## src/rtl/cmp_pkg.sv

```systemverilog
// Shared types for the serial magnitude comparator: FSM states, result
// encoding and the encoding-to-one-hot mapping.
package cmp_pkg;

    typedef enum logic [1:0] {
        IDLE  = 2'd0,
        SHIFT = 2'd1,
        DONE  = 2'd2
    } state_e;

    typedef enum logic [1:0] {
        EQ = 2'd0,
        GT = 2'd1,
        LT = 2'd2
    } res_e;

    // Returns {gt, eq, lt}; the unused code maps to "equal" to keep one-hot.
    function automatic logic [2:0] res_onehot(input res_e r);
        case (r)
            GT:      return 3'b100;
            LT:      return 3'b001;
            default: return 3'b010;
        endcase
    endfunction

endpackage

```

## src/rtl/serial_shift_word.sv

```systemverilog
// Clear/enable serial-in shift register that reassembles one operand word,
// MSB-first (shift left) or LSB-first (shift right).
module serial_shift_word #(
    parameter int WIDTH     = 8,
    parameter bit MSB_FIRST = 1'b1
) (
    input  logic             clk,
    input  logic             rst_n,
    input  logic             clr_i,
    input  logic             en_i,
    input  logic             bit_i,
    output logic [WIDTH-1:0] word_o
);

    logic [WIDTH-1:0] word_q;
    logic [WIDTH-1:0] word_d;

    always_comb begin
        word_d = word_q;
        if (MSB_FIRST) begin
            word_d = {word_q[WIDTH-2:0], bit_i};
        end else begin
            word_d = {bit_i, word_q[WIDTH-1:1]};
        end
    end

    always_ff @(posedge clk or negedge rst_n) begin
        if (!rst_n) begin
            word_q <= '0;
        end else if (clr_i) begin
            word_q <= '0;
        end else if (en_i) begin
            word_q <= word_d;
        end
    end

    assign word_o = word_q;

endmodule

```

## src/rtl/serial_mag_cmp.sv

```systemverilog
// Sequential multi-bit unsigned comparator: accumulates WIDTH bit pairs from
// the serial a/b streams and reports greater/equal/less plus both words.
module serial_mag_cmp
    import cmp_pkg::*;
#(
    parameter int WIDTH     = 8,
    parameter bit MSB_FIRST = 1'b1
) (
    input  logic                       clk,
    input  logic                       rst_n,
    input  logic                       start,
    input  logic                       bit_valid,
    input  logic                       a_bit,
    input  logic                       b_bit,
    output logic                       busy,
    output logic                       done,
    output logic                       a_gt,
    output logic                       a_eq,
    output logic                       a_lt,
    output logic [WIDTH-1:0]           a_word,
    output logic [WIDTH-1:0]           b_word,
    output logic [$clog2(WIDTH+1)-1:0] bit_cnt
);

    localparam int CW = $clog2(WIDTH+1);

    state_e        state_q, state_d;
    res_e          dec_q, dec_d;
    res_e          res_q, res_d;
    logic          done_q, done_d;
    logic [CW-1:0] cnt_q, cnt_d;
    logic          clr;
    logic          accept;

    always_comb begin
        state_d = state_q;
        dec_d   = dec_q;
        res_d   = res_q;
        done_d  = 1'b0;
        cnt_d   = cnt_q;
        clr     = 1'b0;
        accept  = 1'b0;
        case (state_q)
            IDLE, DONE: begin
                if (start) begin
                    state_d = SHIFT;
                    clr     = 1'b1;
                    cnt_d   = '0;
                    dec_d   = EQ;
                    res_d   = EQ;
                end
            end
            SHIFT: begin
                if (bit_valid) begin
                    accept = 1'b1;
                    cnt_d  = cnt_q + CW'(1);
                    // MSB-first: first difference is final; LSB-first: last difference wins.
                    if ((a_bit != b_bit) && (!MSB_FIRST || (dec_q == EQ))) begin
                        dec_d = a_bit ? GT : LT;
                    end
                    if (cnt_q == CW'(WIDTH-1)) begin
                        state_d = DONE;
                        res_d   = dec_d;
                        done_d  = 1'b1;
                    end
                end
            end
            default: state_d = IDLE;
        endcase
    end

    always_ff @(posedge clk or negedge rst_n) begin
        if (!rst_n) begin
            state_q <= IDLE;
            dec_q   <= EQ;
            res_q   <= EQ;
            done_q  <= 1'b0;
            cnt_q   <= '0;
        end else begin
            state_q <= state_d;
            dec_q   <= dec_d;
            res_q   <= res_d;
            done_q  <= done_d;
            cnt_q   <= cnt_d;
        end
    end

    serial_shift_word #(
        .WIDTH    (WIDTH),
        .MSB_FIRST(MSB_FIRST)
    ) u_word_a (
        .clk   (clk),
        .rst_n (rst_n),
        .clr_i (clr),
        .en_i  (accept),
        .bit_i (a_bit),
        .word_o(a_word)
    );

    serial_shift_word #(
        .WIDTH    (WIDTH),
        .MSB_FIRST(MSB_FIRST)
    ) u_word_b (
        .clk   (clk),
        .rst_n (rst_n),
        .clr_i (clr),
        .en_i  (accept),
        .bit_i (b_bit),
        .word_o(b_word)
    );

    assign busy               = (state_q == SHIFT);
    assign done               = done_q;
    assign {a_gt, a_eq, a_lt} = res_onehot(res_q);
    assign bit_cnt            = cnt_q;

endmodule
```

## config.mk

```make
export PLATFORM = asap7
export DESIGN_NAME = serial_mag_cmp
export DESIGN_NICKNAME = d
export VERILOG_FILES = /design/src/rtl/cmp_pkg.sv /design/src/rtl/serial_shift_word.sv /design/src/rtl/serial_mag_cmp.sv
export SDC_FILE = /design/constraint.sdc
export NUM_CORES = 1
export LEC_CHECK = 0
export ABC_AREA = 1
export BUFFER_PORTS_ARGS = -buffer_cell BUFx2_ASAP7_75t_R
export CAP_MARGIN = 20
export CORE_MARGIN = 3
export CORE_UTILIZATION = 47
export CORNER = WC
export CTS_CLUSTER_SIZE = 30
export DETAILED_ROUTE_END_ITERATION = 10
export PLACE_DENSITY = 0.7
export SLEW_MARGIN = 10
export SYNTH_ARGS = -nofsm -noshare
export SYNTH_HDL_FRONTEND = slang
export SYNTH_SLANG_ARGS = --single-unit
```

## constraint.sdc

```tcl
# times in ps, capacitances in fF
create_clock -name clk -period 390 [get_ports clk]
set_input_delay 117 -clock clk [delete_from_list [all_inputs] [get_ports clk]]
set_output_delay 117 -clock clk [all_outputs]
set_load 10 [all_outputs]
```

==> results of run 1 <==
sequential cells by signal, summed over array words and instances, names as in the netlist:
register         flops
res_q                2
dec_q                2
bit_cnt              4
u_word_a.word_o      8
state_q              2
u_word_b.word_o      8
done                 1
power groups by stage:
stage	clock (mW)	sequential (mW)	combinational, mW
floorplan	0	0.102	0.199
global placement	0	0.107	0.229
detailed placement	0	0.107	0.231
CTS	0.0338	0.0994	0.253
global route	0.0359	0.101	0.276
finish	0.0332	0.0994	0.264
kinds of logic (layout without fill, tap and decap cells):
| family | count (synthesis) | in the layout |
|---|---|---|
| buffers and inverters | 39 | 83 |
| and+or+nand+nor | 31 | 31 |
| other | 1 | 27 |
| DFF | 27 | 27 |
| AOI/OAI and AO/OA | 32 | 32 |
cells in the mapped netlist (3+ instances only):
master | instances | area [um^2]
AND3x1 | 8 | 0.700
NOR2x1 | 5 | 0.437
AO22x2 | 9 | 1.31
INVx2 | 3 | 0.175
DFFASRHQNx1 | 27 | 10.2
AO21x1 | 8 | 0.700
NOR2x2 | 3 | 0.437
INVx1 | 29 | 1.27
NAND2x2 | 3 | 0.437
AOI21x1 | 5 | 0.583
BUFx6f | 3 | 0.437
NAND2x1 | 8 | 0.700
OAI21x1 | 5 | 0.583
worst min-delay path by stage:
stage	start	end	slack [ps]
global placement	res_q[1]$_DFFE_PN0P_	res_q[1]$_DFFE_PN0P_	82
finish	rst_n	u_word_b.word_o[5]$_DFFE_PN0P_	61
CTS	rst_n	u_word_b.word_o[4]$_DFFE_PN0P_	62
detailed placement	res_q[1]$_DFFE_PN0P_	res_q[1]$_DFFE_PN0P_	84
global route	a_bit	u_word_a.word_o[0]$_DFFE_PN0P_	60
floorplan	res_q[1]$_DFFE_PN0P_	res_q[1]$_DFFE_PN0P_	79
routing by layer:
layer,up-vias,track usage
M1,515,-
M2,729,0.0640
M3,67,0.0646
M4,17,0.0167
M5,0,0.0140
M6,0,0
M7,-,0
area by class of cell:
class                   instances  area (um^2)
flip-flops and latches         27         10.2
repair buffers                 47         4.29
multi-input cells              63         7.42
well taps                      46         1.34
clock buffers                   4        0.423
tie cells                      27         1.18
fillers                       221         13.5
inverters                      32         1.47
what timing repair did:
item | CTS | global route
gates cloned | 0 | 0
hold endpoints to repair | 0 | 0
endpoints found under the setup margin | 10 | 28
pin swaps | 0 | 0
gates resized for setup | 16 | 26
setup buffers | 9 | 2
per-stage QoR:
step	utilization	total power, mW
6_report	0.661	0.396
5_1_grt	0.661	0.413
4_1_cts	0.643	0.387
3_5_place_dp	0.608	0.338
3_3_place_gp	0.608	0.336
2_1_floorplan	-	0.301
==> run metrics, run 1 <==
status finished, violations left; violated checks setup timing; fmax 2370 MHz; delay-heaviest family, CP flip-flops; pwr dens ~15000 mW/mm^2; Post-CTS Hold Buffers 0; Non-Filler Instances between 200 and 250; vias per cell 5.40; worst slew pin tran 183 ps; Final Cycle Share 1.08; max-slew violation count 0; Die W 12.5 um; FFs w/ async S/R, synth 1.00; Die Footprint roughly 160 um^2; GRT Total Usage 0.0326; Setup crit start kind flop; Post-DP Area roughly 24 um^2; Reg clk slew, reported paths around 70 ps; crit-path cells INVx2 -> AND2x4 -> NOR2x2 -> BUFx6f; Clock H-tree levels 1; Clk pwr share 0.084; CP endpoint kind primary output; Top Metal Used M5; Clock Skew about 7.6 ps; Final Hold Fails 0; first-pass GRT wire length 654 um; CORE AREA 39.9 um^2; CP Data Required Time 273 ps; crit path from res_q[1]$_DFFE_PN0P_; setup TNS -91.9 ps; Antenna Violating Nets Remaining 0; M4 WL post-DR about 40 um; Final #Nets just over 200; worst relative slew slack 0.427; Area growth, synth to finish 33.3%; HP Class in2async; Switch Pwr 203 uW; Int Power 193 uW; Worst Path Buf+Inv 2; CP arrival 305 ps; CTS tree built; # port buffers 30; RR Endpoint u_word_a.word_o[3]$_DFFE_PN0P_; drt first pass iters 2; reg2reg setup slack between 15 and 20 ps; most frequent cells in the layout 27 x INVx1, 27 x DFFASRHQNx1, 27 x TIEHIx1, 25 x BUFx2, 14 x BUFx3; R2R cell count 7; Syn Inst Count 130; XOR/XNOR Fraction of Synth Area 0; M3 wire len ~190 um; CTS sink count 27; Crit-path slowest cell DFFASRHQNx1; post-DP HPWL 323 um; post-synthesis sequential area ratio 0.518; DRC 0; row cnt 23; Crit Reg-Reg Startpoint state_q[0]$_DFFE_PN0P_; Starting Density 0.495; Worst VDD drop between 5000 and 6000 uV; dpl ws 24.1 ps; Comb power frac 0.665; Detailed Route WL around 400 um; Yosys warning count 1; root buffer cell BUFx2; Sequential Power Share 0.251; Clock Path Buffers 2; M2 wire length 140 um; layout cell share with drive strength beyond 1 0.400; Setup-failing EPs final 3; post-synthesis simple-gate area fraction 0.173; die height between 10 and 15 um; IO Count 31; complex-gate fraction of the synthesized area 0.194; main combinational cell family by area after synthesis compound AO/OA/AOI/OAI gates; Placer Congestion ~0.48; WL/cell 1.62 um; Stages on worst setup path 4; Syn Area/Cell 0.152 um^2; vias in the first global route 1289; critical path class reg2out; CP max stage delay 114 ps; Adder-Cell Fraction of Synth Area 0; clock latency on the worst-skew pair 75 ps; min cycle time layout ~420 ps; number of DRC markers in iteration 0 47; ys flop type DFFASRHQNx1; Critical Path Fanout Max 2; max cap viols 0; Yosys cell types 25; GRT overflow 0; cell area after layout 26.4 um^2; fin worst setup slack -32.2 ps; unrepaired setup endpoints after global routing true; Critical Path Sink a_eq; largest net degree at the start of global routing 28; Pleak 292 nW; Fin Hold WS 60.6 ps; post-synthesis register bit count 27; TritonCTS Buffers 3; routed vias 1328; # diodes 0; placed insts 231; Net Sw Frac 0.513; Netlist Area Pre-Place 19.8 um^2
(Power assumes the default switching activity.)
==> run 2: changes to the inputs <==
--- a/config.mk
+++ b/config.mk
@@ -6,7 +6,7 @@
 export NUM_CORES = 1
 export LEC_CHECK = 0
 export ABC_AREA = 1
-export BUFFER_PORTS_ARGS = -buffer_cell BUFx2_ASAP7_75t_R
+export BUFFER_PORTS_ARGS = -buffer_cell BUFx4_ASAP7_75t_R
 export CAP_MARGIN = 20
 export CORE_MARGIN = 3
 export CORE_UTILIZATION = 47
==> run 2 against run 1 <==
Effect of this change: the run still ends with setup timing unresolved; power up 2.6%; register-to-register slack hardly changed; worst hold slack lost 22 ps; critical endpoint unchanged; highest routed layer unchanged.
==> run metrics, run 2 (same netlist as run 1, synthesis figures left out) <==
status finished, violations left (unchanged); violated checks setup timing (unchanged); Die Footprint 156 um^2 (unchanged); CORE AREA 39.9 um^2 (unchanged); Crit-path slowest cell DFFASRHQNx1 (unchanged); row cnt 23 (unchanged); Worst Path Buf+Inv 2 (unchanged); Comb power frac 0.670 (was 0.665); cell area after layout 27.0 um^2 (was 26.4 um^2); # diodes 0 (unchanged); Fillers 232 (was 221); vias per cell 5.40 (unchanged); Clock Path Buffers 2 (unchanged); placed insts 231 (unchanged); Switch Pwr 208 uW (was 203 uW); pwr dens 15100 mW/mm^2 (was 15000 mW/mm^2); Worst VDD drop 5300 uV (was 5160 uV); worst slew pin tran 103 ps (was 183 ps); Placer Congestion 0.492 (was 0.484); post-DP HPWL 337 um (was 323 um); Area growth, synth to finish 36.4% (was 33.3%); setup TNS -96.3 ps (was -91.9 ps); Pleak 313 nW (was 292 nW); CP arrival 307 ps (was 305 ps); Die W 12.5 um (unchanged); largest net degree at the start of global routing 28 (unchanged); routed vias 1328 (unchanged); Antenna Violating Nets Remaining 0 (unchanged); Top Metal Used M5 (unchanged); GRT overflow 0 (unchanged); Clock Skew 10.3 ps (was 7.60 ps); Sequential Power Share 0.246 (was 0.251); CTS sink count 27 (unchanged); fin worst setup slack -34.3 ps (was -32.2 ps); vias in the first global route 1326 (was 1289); min cycle time layout 424 ps (was 422 ps); worst relative slew slack 0.678 (was 0.427); TritonCTS Buffers 3 (unchanged); Starting Density 0.495 (unchanged); Setup-failing EPs final 4 (was 3); root buffer cell BUFx2 (unchanged); first-pass GRT wire length 658 um (was 654 um); M3 wire len 225 um (was 193 um); die height 12.5 um (unchanged); Clk pwr share 0.084 (about the same); critical path class reg2out (unchanged); CP max stage delay 113 ps (was 114 ps); # port buffers 30 (unchanged); dpl ws 15.6 ps (was 24.1 ps); HP Class in2async (unchanged); GRT Total Usage 0.0340 (was 0.0326); IO Count 31 (unchanged); fmax 2360 MHz (was 2370 MHz); crit path from res_q[1]$_DFFE_PN0P_ (unchanged); CP Data Required Time 273 ps (about the same); Detailed Route WL 429 um (was 398 um); delay-heaviest family, CP flip-flops (unchanged); DRC 0 (unchanged); Reg clk slew, reported paths 75 ps (was 68 ps); Int Power 199 uW (was 193 uW); Final #Nets 207 (unchanged); max cap viols 0 (unchanged); Final Cycle Share 1.09 (was 1.08); Fin Hold WS 38.7 ps (was 60.6 ps); number of DRC markers in iteration 0 31 (was 47); clock latency on the worst-skew pair 78 ps (was 75 ps); M4 WL post-DR 45 um (was 40 um); crit-path cells INVx2 -> AND2x4 -> NOR2x2 -> BUFx6f (unchanged); Setup crit start kind flop (unchanged); WL/cell 1.74 um (was 1.62 um); Non-Filler Instances 246 (unchanged); Clock H-tree levels 1 (unchanged); max-slew violation count 0 (unchanged); Final Hold Fails 0 (unchanged); most frequent cells in the layout 27 x INVx1, 27 x DFFASRHQNx1, 27 x TIEHIx1, 18 x BUFx2, 13 x BUFx4f (was 27 x INVx1, 27 x DFFASRHQNx1, 27 x TIEHIx1, 25 x BUFx2, 14 x BUFx3); CP endpoint kind primary output (unchanged); Post-DP Area 25.1 um^2 (was 24.2 um^2); drt first pass iters 2 (unchanged); Crit Reg-Reg Startpoint state_q[0]$_DFFE_PN0P_ (unchanged); M2 wire length 135 um (was 140 um); Critical Path Fanout Max 2 (unchanged); layout cell share with drive strength beyond 1 0.400 (unchanged); unrepaired setup endpoints after global routing true (unchanged); Net Sw Frac 0.511 (was 0.513); CTS tree built (unchanged)
[run 2: changes by cell type in the layout (fill, tap and decap cells not counted)]
| cell | delta |
|---|---|
| BUFx2 | -7 |
| BUFx6f | +2 |
| BUFx4f | +8 |
| BUFx4 | +10 |
| BUFx3 | -13 |
[run 2: power by group through the flow]
stage               registers, mW  clock network, mW  logic, mW
floorplan                   0.102                  0      0.199
global placement            0.107                  0      0.244
detailed placement          0.108                  0      0.247
CTS                         0.100             0.0343      0.265
global route                0.102             0.0358      0.284
finish                      0.100             0.0340      0.272
[run 2: cell type report]
class                      count  area (um^2)  share of cell area
clock buffer                   4        0.423              0.0157
inverter                      32         1.47              0.0546
multi-input combinational     63         7.42               0.275
sequential                    27         10.2               0.380
tap                           46         1.34              0.0498
tie                           27         1.18              0.0438
timing repair buffer          47         4.88               0.181
[run 2: worst register-to-register path, stage delays in order (launching register included)]
cell and delay (ps):
DFFASRHQNx1 122, BUFx2 53, INVx2 19, NAND2x2 19, NOR2x2 30, BUFx6f 43
AND3x1 43, AO21x2 25
[run 2: final timing paths]
path,end,slack [ps],cells after the start
min in group clk,u_word_a.word_o[0]$_DFFE_PN0P_,72,2
worst min-delay path,u_word_b.word_o[3]$_DFFE_PN0P_,39,1
worst max-delay path,a_eq,-34,4
worst max register to register,u_word_a.word_o[6]$_DFFE_PN0P_,16,7
max in group asynchronous,state_q[0]$_DFFE_PN0P_,307,1
worst min register to register,u_word_b.word_o[6]$_DFFE_PN0P_,97,2
[run 2: stage by stage]
| step | power (mW) | util |
|---|---|---|
| after CTS | 0.399 | 0.661 |
| after detailed placement | 0.355 | 0.629 |
| after global routing | 0.422 | 0.676 |
| after floorplan | 0.301 | - |
| final | 0.406 | 0.676 |
| after global placement | 0.351 | 0.629 |
[run 2: routing by layer]
metal  vias to the layer above  GRT usage
M7                           -          0
M5                           0     0.0135
M1                         515          -
M6                           0          0
M2                         732     0.0616
M3                          61     0.0721
M4                          20     0.0180
[run 2: repair_timing]
action / in CTS / in global routing
pin swaps: 0 / 1
setup buffers: 8 / 3
gates resized for setup: 12 / 20
setup endpoints to repair: 8 / 28
hold buffers: 0 / 0
==> run 3: changes to the inputs <==
--- a/config.mk
+++ b/config.mk
@@ -14,6 +14,8 @@
 export CTS_CLUSTER_SIZE = 30
 export DETAILED_ROUTE_END_ITERATION = 10
 export PLACE_DENSITY = 0.7
+export RECOVER_POWER = 25
+export SKIP_LAST_GASP = 1
 export SLEW_MARGIN = 10
 export SYNTH_ARGS = -nofsm -noshare
 export SYNTH_HDL_FRONTEND = slang
==> run 3 against run 2 <==
Effect of this change: clock-buffer cell count unchanged; highest routed layer unchanged; power barely moved; largest power group unchanged; worst setup slack is the same; the run still ends with setup timing unresolved; routed wire length is the same; first-iteration DRC count is the same; sequential power about the same; largest cell class unchanged.
==> run metrics, run 3 (same netlist as run 1, synthesis figures left out) <==
status finished, violations left (unchanged); violated checks setup timing (unchanged); first-pass GRT wire length 658 um (unchanged); Post-CTS Hold Buffers 0 (unchanged); pwr dens 15100 mW/mm^2 (about the same); largest net degree at the start of global routing 28 (unchanged); clock latency on the worst-skew pair 78 ps (about the same); Reg clk slew, reported paths 75 ps (about the same); Worst Path Buf+Inv 2 (unchanged); max-slew violation count 0 (unchanged); Die Footprint 156 um^2 (unchanged); Final Hold Fails 0 (unchanged); delay-heaviest family, CP flip-flops (unchanged); routed vias 1328 (unchanged); # diodes 0 (unchanged); post-DP HPWL 337 um (unchanged); CORE AREA 39.9 um^2 (unchanged); worst relative slew slack 0.424 (was 0.678); crit-path cells INVx2 -> AND2x4 -> NOR2x2 -> BUFx6f (unchanged); Area growth, synth to finish 36.2% (was 36.4%); CP arrival 307 ps (about the same); vias per cell 5.40 (unchanged); CP max stage delay 113 ps (about the same); most frequent cells in the layout 27 x INVx1, 27 x DFFASRHQNx1, 27 x TIEHIx1, 19 x BUFx2, 13 x BUFx4f (was 27 x INVx1, 27 x DFFASRHQNx1, 27 x TIEHIx1, 18 x BUFx2, 13 x BUFx4f); Antenna Violating Nets Remaining 0 (unchanged); die height 12.5 um (unchanged); CTS tree built (unchanged); # port buffers 30 (unchanged); drt first pass iters 2 (unchanged); HP Class in2async (unchanged); Final #Nets 207 (unchanged); number of DRC markers in iteration 0 31 (unchanged); layout cell share with drive strength beyond 1 0.400 (unchanged); Setup crit start kind flop (unchanged); critical path class reg2out (unchanged); root buffer cell BUFx2 (unchanged); Detailed Route WL 429 um (unchanged); vias in the first global route 1326 (unchanged); DRC 0 (unchanged); fmax 2360 MHz (unchanged); GRT overflow 0 (unchanged); Clock Path Buffers 2 (unchanged); Pleak 312 nW (was 313 nW); Die W 12.5 um (unchanged); fin worst setup slack -34.3 ps (unchanged); Setup-failing EPs final 4 (unchanged); total power 406 uW (about the same); CTS sink count 27 (unchanged); Critical Path Fanout Max 2 (unchanged); GRT Total Usage 0.0340 (unchanged); max cap viols 0 (unchanged); row cnt 23 (unchanged); Clock H-tree levels 1 (unchanged); Crit-path slowest cell DFFASRHQNx1 (unchanged); Finished Core Util 0.675 (was 0.676); WL/cell 1.74 um (unchanged); CP Data Required Time 273 ps (about the same); TritonCTS Buffers 3 (unchanged); Clock Skew 10.3 ps (unchanged); Placer Congestion 0.492 (unchanged); Worst VDD drop 5300 uV (about the same); crit path from res_q[1]$_DFFE_PN0P_ (unchanged); Starting Density 0.495 (unchanged); CP endpoint kind primary output (unchanged); IO Count 31 (unchanged); worst slew pin tran 184 ps (was 103 ps); Final Cycle Share 1.09 (unchanged); min cycle time layout 424 ps (unchanged); unrepaired setup endpoints after global routing true (unchanged); Crit Reg-Reg Startpoint state_q[0]$_DFFE_PN0P_ (unchanged)
## run 3: changes by cell type in the layout (fill, tap and decap cells not counted)
cell,previous run,this run
BUFx2,18,19
BUFx4,10,9
## run 3: layout make-up
type | instances | area, um^2
fill | 232 | 13.0
tie | 27 | 1.18
clock buffer | 4 | 0.423
multi-input combinational | 63 | 7.42
sequential | 27 | 10.2
inverter | 32 | 1.47
timing repair buffer | 47 | 4.86
tap | 46 | 1.34
## run 3: per-layer routing
layer  track usage  share of wire  vias up  routed length (um)
M1               -              -      515                   -
M7               0              0        -                   0
M2          0.0616           0.31      732                 135
M5          0.0135          0.054        0                  23
M6               0              0        0                   0
M4          0.0180           0.10       20                  45
M3          0.0721           0.52       61                 225
## run 3: worst register-to-register path: cells and delay by family (launching register included)
family	cells	stage delay, ps
AND/OR/NAND/NOR	3	91
AO/OA/AOI/OAI	1	25
buffers and inverters	3	115
flip-flops	1	122
## run 3: power by group
group	total, mW	switching (mW)	internal, mW
combinational	0.272	0.177	0.0955
sequential	0.100	0.0117	0.0884
clock	0.0340	0.0193	0.0147
total	0.406	0.208	0.199
## run 3: worst paths after layout
kind,endpoint,slack [ps],depth (start not counted)
min in group clk,u_word_a.word_o[0]$_DFFE_PN0P_,72,2
hold / removal,u_word_b.word_o[3]$_DFFE_PN0P_,56,1
hold reg to reg,u_word_b.word_o[6]$_DFFE_PN0P_,97,2
setup / recovery,a_eq,-34,4
max in group asynchronous,state_q[0]$_DFFE_PN0P_,281,1
setup reg to reg,u_word_a.word_o[6]$_DFFE_PN0P_,16,7
## run 3: repair_timing
item / 4_1_cts / 5_1_grt
pin swaps: 0 / 1
setup buffers: 8 / 3
resized for setup: 10 / 22
setup endpoints to repair: 8 / 28
## run 3: per-stage QoR
step           setup TNS (ps)  hold WS, ps  area [um^2]  worst slack [ps]  std cells
6_report                -96.3         56.4         26.9             -34.3        246
5_1_grt                  -147         60.1         26.9             -46.0        246
4_1_cts                  -141         42.5         26.3             -33.7        243
3_5_place_dp                0         83.5         25.1              15.6        231
3_3_place_gp                0         82.1         25.1              22.4        231
2_1_floorplan               0         79.3         21.0              9.60        156
